**src/rtl/black_level_restorer_pkg.sv**
```systemverilog
// Shared types and widths for the black-level restorer.
// Holds the FSM state enum and the saturating helper.
package black_level_restorer_pkg;

  localparam int PIX_W  = 8;
  localparam int DIFF_W = 9;

  typedef enum logic [1:0] {
    ST_IDLE    = 2'd0,
    ST_DELAY   = 2'd1,
    ST_MEASURE = 2'd2,
    ST_ACTIVE  = 2'd3
  } state_e;

  localparam logic signed [DIFF_W-1:0] S_MAX =
    DIFF_W'(127);
  localparam logic signed [DIFF_W-1:0] S_MIN =
    -DIFF_W'(128);

  function automatic logic [PIX_W-1:0] sat8(
    input logic signed [DIFF_W-1:0] d
  );
    logic [PIX_W-1:0] r;
    if (d > S_MAX) begin
      r = 8'h7F;
    end else if (d < S_MIN) begin
      r = 8'h80;
    end else begin
      r = d[PIX_W-1:0];
    end
    return r;
  endfunction

endpackage

```
**src/rtl/black_level_restorer_if.sv**
```systemverilog
// Video sample bus for the black-level restorer.
// master drives sync and samples, slave returns the result.
interface black_level_restorer_if;
  import black_level_restorer_pkg::*;

  logic             hsync;
  logic             pix_valid;
  logic [PIX_W-1:0] pix_in;
  logic             out_valid;
  logic [PIX_W-1:0] pix_out;
  logic [PIX_W-1:0] level;

  modport master (
    output hsync,
    output pix_valid,
    output pix_in,
    input  out_valid,
    input  pix_out,
    input  level
  );

  modport slave (
    input  hsync,
    input  pix_valid,
    input  pix_in,
    output out_valid,
    output pix_out,
    output level
  );

endinterface

```
**src/rtl/black_level_restorer_sat_sub.sv**
```systemverilog
// Unsigned minus unsigned, saturated to 8-bit signed.
// Purely combinational.
module sat_sub
  import black_level_restorer_pkg::*;
(
  input  logic [PIX_W-1:0] a_i,
  input  logic [PIX_W-1:0] b_i,
  output logic [PIX_W-1:0] y_o
);

  logic signed [DIFF_W-1:0] diff;

  always_comb begin
    diff = $signed({1'b0, a_i})
         - $signed({1'b0, b_i});
  end

  assign y_o = sat8(diff);

endmodule

```
**src/rtl/black_level_restorer.sv**
```systemverilog
// Measures the back-porch level after each hsync edge
// and subtracts it from every sample with saturation.
module black_level_restorer
  import black_level_restorer_pkg::*;
#(
  parameter int PORCH_DELAY = 8,
  parameter int MEAS_LOG2   = 4
) (
  input logic                   m_clock,
  input logic                   mreset_n,
  black_level_restorer_if.slave bus
);

  localparam int ACC_W = PIX_W + MEAS_LOG2;
  localparam int CNT_W = MEAS_LOG2 + 1;

  localparam logic [CNT_W-1:0] MEAS_N =
    CNT_W'(1 << MEAS_LOG2);
  localparam logic [8:0] PORCH =
    9'(PORCH_DELAY);

  state_e           state_q, state_d;
  logic             hs_q, hs_d;
  logic [7:0]       dly_q, dly_d;
  logic [CNT_W-1:0] mcnt_q, mcnt_d;
  logic [ACC_W-1:0] acc_q, acc_d;
  logic [PIX_W-1:0] level_q, level_d;
  logic [PIX_W-1:0] pix_out_q, pix_out_d;
  logic             out_valid_q, out_valid_d;

  logic             line_start;
  logic [8:0]       dly_nxt;
  logic [CNT_W-1:0] mcnt_nxt;
  logic [ACC_W-1:0] acc_nxt;
  logic [PIX_W-1:0] sat_y;

  assign line_start = bus.hsync & ~hs_q;
  assign dly_nxt    = {1'b0, dly_q} + 9'd1;
  assign mcnt_nxt   = mcnt_q + CNT_W'(1);
  assign acc_nxt    = acc_q + ACC_W'(bus.pix_in);

  always_comb begin
    state_d = state_q;
    hs_d    = bus.hsync;
    dly_d   = dly_q;
    mcnt_d  = mcnt_q;
    acc_d   = acc_q;
    level_d = level_q;
    if (line_start) begin
      // a zero porch skips DELAY entirely
      state_d = (PORCH == 9'd0) ? ST_MEASURE
                                : ST_DELAY;
      dly_d   = '0;
      mcnt_d  = '0;
      acc_d   = '0;
    end else if (bus.pix_valid) begin
      unique case (state_q)
        ST_IDLE: begin
        end
        ST_DELAY: begin
          dly_d = dly_nxt[7:0];
          if (dly_nxt == PORCH) begin
            state_d = ST_MEASURE;
          end
        end
        ST_MEASURE: begin
          acc_d  = acc_nxt;
          mcnt_d = mcnt_nxt;
          if (mcnt_nxt == MEAS_N) begin
            level_d = acc_nxt[ACC_W-1:MEAS_LOG2];
            state_d = ST_ACTIVE;
          end
        end
        ST_ACTIVE: begin
        end
        default: begin
        end
      endcase
    end
  end

  sat_sub u_sat (
    .a_i (bus.pix_in),
    .b_i (level_q),
    .y_o (sat_y)
  );

  always_comb begin
    out_valid_d = bus.pix_valid;
    pix_out_d   = bus.pix_valid ? sat_y
                                : pix_out_q;
  end

  always_ff @(posedge m_clock or negedge mreset_n) begin
    if (!mreset_n) begin
      state_q     <= ST_IDLE;
      hs_q        <= 1'b0;
      dly_q       <= '0;
      mcnt_q      <= '0;
      acc_q       <= '0;
      level_q     <= '0;
      pix_out_q   <= '0;
      out_valid_q <= 1'b0;
    end else begin
      state_q     <= state_d;
      hs_q        <= hs_d;
      dly_q       <= dly_d;
      mcnt_q      <= mcnt_d;
      acc_q       <= acc_d;
      level_q     <= level_d;
      pix_out_q   <= pix_out_d;
      out_valid_q <= out_valid_d;
    end
  end

  assign bus.out_valid = out_valid_q;
  assign bus.pix_out   = pix_out_q;
  assign bus.level     = level_q;

endmodule

```
**src/flat_wrapper.sv**
```systemverilog
// flat-port wrapper written by rule: the top's interface ports become plain ports
module black_level_restorer_flat import black_level_restorer_pkg::*;
#(
  parameter int PORCH_DELAY = 8,
  parameter int MEAS_LOG2   = 4
)
  (m_clock, mreset_n, bus_hsync, bus_pix_valid, bus_pix_in, bus_out_valid, bus_pix_out, bus_level);
  black_level_restorer_if bus_i ();
  input logic m_clock;
  input logic mreset_n;
  input wire logic [$bits(bus_i.hsync)-1:0] bus_hsync;
  input wire logic [$bits(bus_i.pix_valid)-1:0] bus_pix_valid;
  input wire logic [$bits(bus_i.pix_in)-1:0] bus_pix_in;
  output wire logic [$bits(bus_i.out_valid)-1:0] bus_out_valid;
  output wire logic [$bits(bus_i.pix_out)-1:0] bus_pix_out;
  output wire logic [$bits(bus_i.level)-1:0] bus_level;
  assign bus_i.hsync = bus_hsync;
  assign bus_i.pix_valid = bus_pix_valid;
  assign bus_i.pix_in = bus_pix_in;
  assign bus_out_valid = bus_i.out_valid;
  assign bus_pix_out = bus_i.pix_out;
  assign bus_level = bus_i.level;
  black_level_restorer #(.PORCH_DELAY(PORCH_DELAY), .MEAS_LOG2(MEAS_LOG2)) u_core (.m_clock(m_clock), .mreset_n(mreset_n), .bus(bus_i));
endmodule
```
**config.mk**
```make
export PLATFORM = ihp-sg13g2
export DESIGN_NAME = black_level_restorer_flat
export DESIGN_NICKNAME = d
export VERILOG_FILES = /design/src/rtl/black_level_restorer_pkg.sv /design/src/rtl/black_level_restorer_if.sv /design/src/rtl/black_level_restorer_sat_sub.sv /design/src/rtl/black_level_restorer.sv /design/src/flat_wrapper.sv
export SDC_FILE = /design/constraint.sdc
export NUM_CORES = 1
export LEC_CHECK = 0
export ABC_AREA = 1
export BUFFER_PORTS_ARGS = -buffer_cell sg13g2_buf_2
export CAP_MARGIN = 0
export CORE_ASPECT_RATIO = 1.2
export CORE_UTILIZATION = 59
export CTS_CLUSTER_DIAMETER = 100
export DETAILED_ROUTE_END_ITERATION = 7
export PLACE_DENSITY = 0.82
export SETUP_SLACK_MARGIN = 0.15
export SLEW_MARGIN = 25
export SYNTH_ARGS = -nofsm -noshare
export SYNTH_HDL_FRONTEND = slang
export SYNTH_SLANG_ARGS = --single-unit
```
**constraint.sdc**
```tcl
create_clock -name m_clock -period 2.2 [get_ports m_clock]
set_input_delay 0.22 -clock m_clock [delete_from_list [all_inputs] [get_ports m_clock]]
set_output_delay 0.22 -clock m_clock [all_outputs]
set_load 0.005 [all_outputs]
```
==> metrics.md, run 1 <==
| Metric | Value |
|---|---|
| Outcome | finished, final reports clean |
| CTS Root Cell | buf_4 |
| Max transition margin | between 80% and 90% |
| Area after DPL | around 4800 um2 |
| Maxcap violations | 0 |
| # nets final | 373 |
| Metal3 WL | roughly 3100 um |
| DRC errors left | 0 |
| Metal3 Track Usage GR | between 10% and 20% |
| FMAX | around 630 MHz |
| Synthesized cell area | ~4500 um2 |
| CP startpoint | u_core.hs_q$_DFF_PN0_ |
| I/O pins | 29 |
| Post-DP HPWL | between 5000 and 6000 um |
| Reg-to-Reg Start | u_core.hs_q$_DFF_PN0_ |
| Largest net degree at the start of global routing | 9 |
| Gpl congestion | ~0.47 |
| Gr usage total | under 10% |
| Num rows | 24 |
| Die height | 131 um |
| WL/cell | approximately 20 um |
| Setup Buffers After CTS | 0 |
| Fin crit share | about 72% |
| Setup TNS | 0 ns |
| Initial antenna violation count | 0 |
| Final worst setup slack | between 0.6 and 0.7 ns |
| Worst setup EP type | flip-flop |
| Die Wd | ~110 um |
| WL final | around 7300 um |
| Wire length on Metal2 | between 3000 and 4000 um |
| Post-CTS Hold Buffers | 0 |
| DP Cell Count | 350 |
| P&R area growth vs syn | 10.1% |
| YS warnings | 1 |
| WS Path Type | reg -> reg |
| Starting density of the core | between 60% and 70% |
| Commonest non-fill, non-tap cell in the layout | nand2_1 |
| Vias in the first global route | 2,112 |
| RSZ-0062 raised after global routing | false |
| Count of cell types in the netlist | 25 |
| Final Total Pwr | between 2 and 3 mW |
| Syn Area/Cell | between 10 and 15 um2 |
| First-pass GRT wire length | between 10,000 and 15,000 um |
| Port Buf Inserts | 28 |
| Final instance area | 4960 um2 |
| WL Metal4 | slightly below 200 um |
| Share of layout cells above drive strength 1 | between 15 and 20% |
| Power Dens Cells | between 500 and 600 nW/um2 |
| Hold endpoint | u_core.hs_q$_DFF_PN0_ |
| CTS max path bufs | 2 |
| Metal2 GRT Util | between 10% and 20% |
| WP data arrival | between 1.5 and 2 ns |
| Setup crit start kind | flip-flop |
| CTS buffer count | 9 |
| Worst-path maximum fanout | 8 |
| Vias | ~2.1k |
| Worst Reg2Reg Path Length in Cells | 10 |
| Flop-to-flop setup slack | around 0.61 ns |
| GR peak layer | Metal2 |
| Core area | between 7000 and 8000 um2 |
| H-tree depth | 3 |
| Worst hold-check path type | in -> reg |
| Clock sink total | 45 |
| Number of antenna diodes | 0 |
| TAP cells | 0 |
| Clock latency on the worst-skew pair | 0.22 ns |
| Drt via density | 5.81 |
| Critical Path RT | ~2.3 ns |
| Post-synthesis instance total | 314 |
| Leak | ~160 nW |
| Final Non-Filler Cells | ~360 |
| Die area | around 15,000 um2 |
| Sequential-to-total area share from yosys stat | between 40% and 50% |
| Final min period | approximately 1.6 ns |
| Most frequent cells in the layout | 75 x nand2_1, 45 x dfrbpq_1, 40 x inv_1 |
| Endpoints failing setup | 0 |
| Capture point of the worst reg-to-reg path | u_core.bus.level[1]$_DFFE_PN0P_ |
| Peak VDD IR | around 0.009 V |
| Post_cts resized | 0 |
| Top FF cell, synth | dfrbpq_1 |
| Post-Syn Nets | between 300 and 400 |
| Final hold violations | 0 |
| Drt pass-1 iters | 4 |
| Reg clk slew, reported paths | approximately 0.04 ns |
| Clock skew | around 0.0045 ns |
| Metal4 Use GR | 0% |
| Actual slew at the worst max-slew pin | 0.317 ns |
| Final Slew Violations | 0 |
| Start point of the worst hold path | bus_hsync |
| CTS tree | done |
| Number of DRC markers in iteration 0 | between 100 and 150 |
| DRT antenna net count | 0 |
| Max-fanout violation count | 0 |
| Hold Path Depth | 1 |
| Pre-CTS WS | ~0.50 ns |
| #FFs+latches synth | between 40 and 50 |
| Total gr overflow | 0 |
-- power by group --
part / internal [mW] / switching [mW]
registers: 1.46 / 0.110
logic: 0.328 / 0.437
clock network: 0.154 / 0.174
total: 1.95 / 0.721
-- stage by stage --
stage | util, % | hold slack, ns
after global routing | 69.1 | 0.0601
after global placement | 67.0 | 0.280
final | 69.1 | 0.0883
after floorplan | - | 0.252
after detailed placement | 67.0 | 0.286
after CTS | 69.1 | 0.0743
-- worst max-delay path by stage --
stage / slack, ns / depth (start not counted) / to
2_1_floorplan: 0.96 / 14 / u_core.acc_q[9]$_DFFE_PN0P_
3_3_place_gp: 0.58 / 11 / u_core.bus.level[0]$_DFFE_PN0P_
3_5_place_dp: 0.50 / 11 / u_core.bus.level[1]$_DFFE_PN0P_
4_1_cts: 0.63 / 10 / u_core.bus.level[1]$_DFFE_PN0P_
5_1_grt: 0.43 / 10 / u_core.bus.level[1]$_DFFE_PN0P_
6_report: 0.61 / 10 / u_core.bus.level[1]$_DFFE_PN0P_
-- cell type report --
cell class,instances,area (um2)
flip-flops and latches,45,2200
multi-input cells,226,2060
inverters,38,209
clock buffers,9,131
fillers,366,2220
clock inverters,3,16.3
repair buffers,41,348
-- state kept, by name, summed over array words and instances, names as in the netlist --
signal and cells:
u_core.bus.out_valid 1, u_core.bus.level 8, u_core.acc_q 12, u_core.hs_q 1, u_core.mcnt_q 5, u_core.dly_q 8, u_core.bus.pix_out 8, u_core.state_q 2
-- cell families after synthesis --
kind of cell / count (synthesis) / synth area share [%]
AOI/OAI and AO/OA: 43 / 8.85
xor gates and xnor gates: 21 / 6.76
buffers and inverters: 43 / 5.51
DFF: 45 / 48.9
and+or+nand+nor: 162 / 30.0
-- cell usage after synthesis, types with 4 or more instances --
cell type | count | share of area, %
a21oi_1 | 12 | 2.4
dfrbpq_1 | 45 | 49
inv_1 | 37 | 4.5
nand2_1 | 75 | 12
nand2_2 | 14 | 3.4
nand2b_1 | 5 | 1.0
nand3_1 | 15 | 3.0
nor2_1 | 24 | 3.9
nor2_2 | 4 | 0.97
nor2b_1 | 9 | 1.8
nor3_1 | 6 | 1.2
o21ai_1 | 28 | 5.6
xnor2_1 | 12 | 3.9
xor2_1 | 9 | 2.9
-- critical path, stage by stage, from the launching register on --
cell and delay, ns:
dfrbpq_1 0.17, nor2b_1 0.11, nor2_1 0.09, nor2_2 0.16, inv_2 0.10, nor2_2 0.09
inv_1 0.12, nor2_1 0.28, buf_1 0.20, nand2_1 0.08, o21ai_1 0.04
-- layer usage --
metal / part of all wire, % / up-vias
Metal1: - / 1124
Metal2: 54 / 937
Metal3: 43 / 43
Metal4: 2.7 / 0
Metal5: 0 / -
(Power assumes the default switching activity.)
==> run 2: changes to the inputs <==
CORE_UTILIZATION = 53   (was 59)
PLACE_DENSITY = 0.78   (was 0.82)
clock period = 1.4 ns   (was 2.2 ns; I/O delays follow)
==> run 2 against run 1 <==
  * The flow now finishes with violations (setup timing)
  * Wire length is 38% higher
  * Total power is 80% higher
  * Register-to-register slack worse by 0.75 ns
  * Hold slack worse by 0.065 ns
  * Cell area is 17% higher
  * Critical path type unchanged
  * Critical path depth is 3 higher
  * Combinational power is 130% higher
==> metrics.md, run 2 (synthesis gave the netlist of run 1 again) <==
| Metric | Value |
|---|---|
| Die height | 136 um |
| Largest net degree at the start of global routing | 9 |
| Final instance area | between 5000 and 6000 um2 |
| H-tree depth | 3 |
| DRC errors left | 0 |
| RSZ-0062 raised after global routing | true |
| Die area | about 16,000 um2 |
| Critical Path RT | ~1.5 ns |
| Internal power | between 3 and 4 mW |
| Final min period | 1.54 ns |
| Clock sink total | 45 |
| WL/cell | 22.4 um |
| Max reg flops | 12 |
| Gr usage total | under 10% |
| Share of power burned in registers | between 50% and 60% |
| Outcome | finished, violations left |
| WS Path Type | reg -> reg |
| P&R area growth vs syn | 29.3% |
| Flop-to-flop setup slack | -0.14 ns |
| Part of the power in the clock network | approximately 11% |
| Worst hold-check path type | in -> reg |
| Max-fanout violation count | 0 |
| Actual slew at the worst max-slew pin | between 0.2 and 0.3 ns |
| DRT antenna net count | 0 |
| Reg-to-Reg Start | u_core.acc_q[2]$_DFFE_PN0P_ |
| Start point of the worst hold path | bus_pix_valid |
| Power Dens Cells | about 830 nW/um2 |
| FMAX | between 600 and 700 MHz |
| Most common cell on crit path | nand2_2 |
| Leak | ~200 nW |
| Vias | around 2.6k |
| Initial antenna violation count | 0 |
| Max transition margin | roughly 90% |
| Share of layout cells above drive strength 1 | 25.3% |
| FF/Latch Area | between 2000 and 2500 um2 |
| Endpoints failing setup | 14 |
| CTS max path bufs | 2 |
| Final hold violations | 0 |
| Num rows | 26 |
| WL final | about 10000 um |
| Final Slew Violations | 0 |
| Core area | around 8200 um2 |
| Number of DRC markers in iteration 0 | 242 |
| WP data arrival | between 1.5 and 2 ns |
| Most frequent cells in the layout | 79 x buf_1, 64 x nand2_1, 39 x buf_2 |
| Drt via density | roughly 5.9 |
| Comb power frac | a little over a third |
| Area after DPL | roughly 4800 um2 |
| Gpl congestion | 0.468 |
| Failing checks | setup timing |
| Fillers | 345 |
| Reg clk slew, reported paths | approximately 0.050 ns |
| Wire length on Metal2 | roughly 5000 um |
| Drt pass-1 iters | 5 |
| Commonest non-fill, non-tap cell in the layout | buf_1 |
| TAP cells | 0 |
| CTS buffer count | 9 |
| # nets final | 457 |
| Metal3 WL | around 3800 um |
| I/O pins | 29 |
| Peak VDD IR | between 0.008 and 0.009 V |
| Fin crit share | 110% |
| Fin util | 71.0% |
| Setup crit start kind | flip-flop |
| CP cell instances | xor2_1, nand2_2, nand2_2, nand2_2, nand2_2, nand2_2, nand2_2, nand3_1, nand2_2, nand3_1, buf_1, nand3_1, o21ai_1 |
| WL Metal4 | around 1100 um |
| First-pass GRT wire length | ~15,000 um |
| Area of the multi-input gates | ~2200 um2 |
| Number of antenna diodes | 0 |
| Slowest cell on the critical path | dfrbpq_2 |
| Starting density of the core | 54.9% |
| Net Sw Power | around 1.4 mW |
| Final Total Pwr | around 4.8 mW |
| CTS tree | done |
| Vias in the first global route | roughly 2.4k |
| Maxcap violations | 0 |
| Total gr overflow | 0 |
| Clock latency on the worst-skew pair | roughly 0.23 ns |
| Port Buf Inserts | 28 |
| Hold Path Depth | 1 |
| Post-DP HPWL | 5910 um |
| Final worst setup slack | -0.139 ns |
| Worst Reg2Reg Path Length in Cells | 13 |
| Most flop-heavy register | u_core.acc_q |
| Worst-path maximum fanout | 5 |
| CP startpoint | u_core.acc_q[2]$_DFFE_PN0P_ |
| Worst path max stage delay | ~0.21 ns |
| Sw Ratio | 29.4% |
| CTS Root Cell | buf_4 |
| Top layer used by detailed routing | Metal4 |
| Worst setup EP type | flip-flop |
| Clock skew | ~0.0092 ns |
| Die Wd | between 100 and 150 um |
run 2: cell types whose count changed in the layout (fill, tap and decap cells not counted), moves of 7 or more:
cell,before,now
buf_2,28,39
dfrbpq_2,0,8
buf_1,13,79
nor2_2,4,11
dfrbpq_1,45,37
nand2_1,75,64
nor2_1,24,17
nand2_2,14,25
run 2: path summary, 6_finish.rpt:
path | to
max | u_core.bus.level[6]$_DFFE_PN0P_
min | u_core.bus.out_valid$_DFF_PN0_
max reg2reg | u_core.bus.level[6]$_DFFE_PN0P_
min reg2reg | u_core.bus.pix_out[1]$_DFFE_PN0P_
max in group asynchronous | u_core.bus.pix_out[2]$_DFFE_PN0P_
min in group asynchronous | u_core.mcnt_q[0]$_DFFE_PN0P_
run 2: power groups by stage:
stage	Clock, mW	Sequential (mW)	Combinational [mW]
2_1_floorplan	0	2.46	0.850
3_3_place_gp	0	2.48	1.15
3_5_place_dp	0	2.50	1.18
4_1_cts	0.542	2.48	1.46
5_1_grt	0.597	2.54	1.93
6_report	0.545	2.51	1.76
run 2: cell type report:
type	count	share of cell area, %
multi-input cells	226	37.0
repair buffers	125	18.6
clock buffers	9	2.24
inverters	38	3.77
clock inverters	3	0.280
flip-flops and latches	45	38.1
run 2: what timing repair did:
item / 4_1_cts / 5_1_grt
endpoints found under the hold margin: 1 / 0
resized for setup: 13 / 43
gates cloned: 0 / 0
hold buffers: 1 / 0
setup endpoints to repair: 23 / 31
pin swaps: 8 / 19
setup buffers: 65 / 14
run 2: metrics by stage:
step / hold WS, ns / std cells / worst slack, ns / TNS [ns]
CTS: 0.0122 / 432 / 0.0961 / 0
global route: 0.000533 / 446 / -0.229 / -2.82
global placement: 0.237 / 354 / 0.0493 / 0
finish: 0.0233 / 446 / -0.139 / -1.03
detailed placement: 0.238 / 354 / -0.00699 / -0.0323
floorplan: 0.172 / 314 / 0.158 / 0
run 2: critical path: cells and delay by family, from the launching register on:
kind / cells / cell delay, ns
buffers and inverters: 1 / 0.11
and+or+nand+nor: 10 / 0.85
DFF: 1 / 0.21
xor gates and xnor gates: 1 / 0.19
AOI/OAI and AO/OA: 1 / 0.05
run 2: metal layers:
metal,global-route usage (%),vias to the layer above
Metal3,11.3,185
Metal1,-,1293
Metal4,0.508,0
Metal2,23.0,1156
Metal5,0,-
==> run 3: changes to the inputs <==
ABC_AREA = unset   (was 1)
PLACE_DENSITY = 0.77   (was 0.78)
==> run 3 against run 2 <==
  * Maximum frequency grew 7.6%
  * The flow still finishes with violations (setup timing)
  * Utilization shrank 7.1 points
  * Die area grew 4.9%
==> metrics.md, run 3 <==
| Metric | Value |
|---|---|
| Actual slew at the worst max-slew pin | 0.246 ns |
| Most common cell in the synthesized netlist | nor2_1 |
| Endpoints failing setup | 8 |
| Vias | 2,334 |
| Syn Area/Cell | 15.4 um2 |
| Leak | 225 nW |
| Die height | roughly 140 um |
| First-pass GRT wire length | 13,600 um |
| Vias in the first global route | between 2k and 2.5k |
| WL/cell | slightly above 20 um |
| Port Buf Inserts | 28 |
| YS warnings | 1 |
| Share of power burned in registers | between 70% and 80% |
| Area after DPL | between 5000 and 6000 um2 |
| RSZ-0062 raised after global routing | true |
| Share of layout cells above drive strength 1 | around 16% |
| Final Slew Violations | 0 |
| # nets final | between 400 and 500 |
| Worst-path maximum fanout | 5 |
| Total gr overflow | 0 |
| Peak VDD IR | 0.00716 V |
| Final Non-Filler Cells | 400 |
| DRT antenna net count | 0 |
| Most frequent cells in the layout | 50 x buf_1, 43 x nor2_1, 40 x dfrbpq_1 |
| Number of antenna diodes | 0 |
| Comb power frac | under 10% |
| Internal power | 2.18 mW |
| Gr usage total | roughly 7% |
| Drt via density | a little under 6 |
| Final min period | roughly 1.4 ns |
| Top FF cell, synth | dfrbpq_1 |
| Max transition margin | about nine tenths |
| CTS tree | done |
| Wire length on Metal2 | just under 5000 um |
| Num rows | 27 |
| H-tree depth | 3 |
| Critical Path RT | between 1.5 and 2 ns |
| #FFs+latches synth | 45 |
| Drt pass-1 iters | 4 |
| Max-fanout violation count | 0 |
| Area of the multi-input gates | approximately 2500 um2 |
| Clock latency on the worst-skew pair | approximately 0.23 ns |
| Core area | 8820 um2 |
| Share of the synthesized area in the top cell type | a little under half |
| CTS buffer count | 9 |
| Net Sw Power | around 440 uW |
| Worst Reg2Reg Path Length in Cells | 10 |
| Clock sink total | 45 |
| Fillers | 459 |
| Setup crit start kind | flip-flop |
| Post-Syn Nets | between 300 and 400 |
| Most flop-heavy register | u_core.acc_q |
| Die area | between 15,000 and 20,000 um2 |
| Starting density of the core | roughly 55% |
| Cell taking the most area after synthesis | dfrbpq_1 |
| Worst setup EP type | flip-flop |
| CTS Root Cell | buf_4 |
| Part of the power in the clock network | a little over a fifth |
| Number of DRC markers in iteration 0 | 131 |
| WL final | 8260 um |
| Setup TNS | -0.158 ns |
| Gpl congestion | roughly 0.47 |
| Maxcap violations | 0 |
| TAP cells | 0 |
| Top post-synthesis cells by count | 48 x nor2_1, 45 x dfrbpq_1, 32 x o21ai_1, 27 x nand2_1, 26 x xnor2_1 |
| P&R area growth vs syn | 17.1% |
| Synthesized cell area | around 4800 um2 |
| Post-DP HPWL | approximately 6400 um |
| Max reg flops | 12 |
| I/O pins | 29 |
| Initial antenna violation count | 0 |
| WL Metal4 | 252 um |
| WP data arrival | between 1.5 and 2 ns |
| Clock skew | roughly 0.0079 ns |
| Count of cell types in the netlist | 27 |
| Failing checks | setup timing |
| Sw Ratio | around 17% |
| Sequential-to-total area share from yosys stat | 45.8% |
| Reg clk slew, reported paths | around 0.040 ns |
| Top cells by area in the synthesized netlist | dfrbpq_1 46%, xnor2_1 7.8%, nor2_1 7.2% |
| Power Dens Cells | 465 nW/um2 |
| CTS max path bufs | 2 |
| Final hold violations | 0 |
| DP Cell Count | 372 |
| Final instance area | ~5600 um2 |
| Post-synthesis instance total | roughly 310 |
| FMAX | between 600 and 700 MHz |
| Metal3 WL | about 3100 um |
| Die Wd | between 100 and 150 um |
| DRC errors left | 0 |
| Outcome | finished, violations left |
| Largest net degree at the start of global routing | 9 |
| Worst hold-check path type | in -> async |
| Commonest non-fill, non-tap cell in the layout | buf_1 |
| Fin crit share | 102% |
| FF/Latch Area | 2210 um2 |
| Flop-to-flop setup slack | -0.03 ns |
| WS Path Type | reg -> reg |
| Final worst setup slack | -0.0301 ns |
[run 3: cell types whose count changed after synthesis, sizes merged, moves of 5 or more]
cell | previous run | this run
xnor2 | 12 | 26
a21o | 2 | 7
nor2 | 28 | 48
nand2b | 7 | 15
or2 | 0 | 5
nand2 | 89 | 27
buf | 5 | 12
inv | 38 | 8
xor2 | 9 | 19
[run 3: critical path, cell delays in order, from the launching register on]
cell      delay, ns
dfrbpq_2       0.20
nand2b_2       0.05
o21ai_1        0.16
nand4_1        0.14
a22oi_1        0.12
buf_2          0.12
a22oi_1        0.07
a21o_1         0.15
o21ai_1        0.10
buf_2          0.13
o21ai_1        0.07
[run 3: cell type report]
type,count,share of cell area [%]
clock buffer,13,2.83
sequential,45,39.3
timing repair buffer,83,12.0
inverter,8,0.772
clock inverter,3,0.290
multi-input combinational,248,44.9
[run 3: logic make-up after synthesis]
kind of cell,count (synthesis),synth area share (%)
AOI/OAI and AO/OA,58,11.8
xor gates and xnor gates,45,13.6
buffers and inverters,20,2.86
DFF,45,45.8
muxes,2,0.754
and+or+nand+nor,143,25.2
[run 3: timing repair]
item | 4_1_cts | 5_1_grt
pin swaps | 14 | 18
setup buffers | 7 | 4
hold buffers | 1 | 0
resized for setup | 12 | 9
endpoints found under the hold margin | 1 | 0
setup endpoints to repair | 22 | 26
[run 3: stage by stage]
stage | power, mW | utilization (%) | hold WS [ns] | setup slack, ns
after floorplan | 1.99 | - | 0.172 | 0.0224
after global placement | 2.06 | 60.1 | 0.238 | -0.0473
after detailed placement | 2.07 | 60.1 | 0.239 | -0.122
after CTS | 2.63 | 63.2 | 0.138 | 0.0134
after global routing | 2.72 | 64.0 | 0.133 | -0.122
final | 2.62 | 64.0 | 0.148 | -0.0301
[run 3: worst paths after layout]
path	endpoint	start
max in group asynchronous	u_core.acc_q[4]$_DFFE_PN0P_	mreset_n
worst max register to register	u_core.bus.pix_out[4]$_DFFE_PN0P_	u_core.bus.level[0]$_DFFE_PN0P_
worst max-delay path	u_core.bus.pix_out[4]$_DFFE_PN0P_	u_core.bus.level[0]$_DFFE_PN0P_
worst min-delay path	u_core.dly_q[0]$_DFFE_PN0P_	mreset_n
min in group m_clock	u_core.bus.pix_out[6]$_DFFE_PN0P_	bus_pix_in[7]
worst min register to register	u_core.bus.pix_out[6]$_DFFE_PN0P_	u_core.bus.pix_out[6]$_DFFE_PN0P_
[run 3: routing by layer]
metal	up-vias	track usage [%]	share of wire [%]
Metal1	1250	-	-
Metal2	1036	19.6	59
Metal3	48	9.50	38
Metal4	0	0	3.1
Metal5	-	0	0
[run 3: power groups by stage]
stage	sequential, mW	combinational, mW	clock, mW
final	1.84	0.212	0.565
after global routing	1.85	0.237	0.631
after CTS	1.84	0.211	0.581
after detailed placement	1.86	0.208	0
after global placement	1.86	0.200	0
after floorplan	1.86	0.125	0
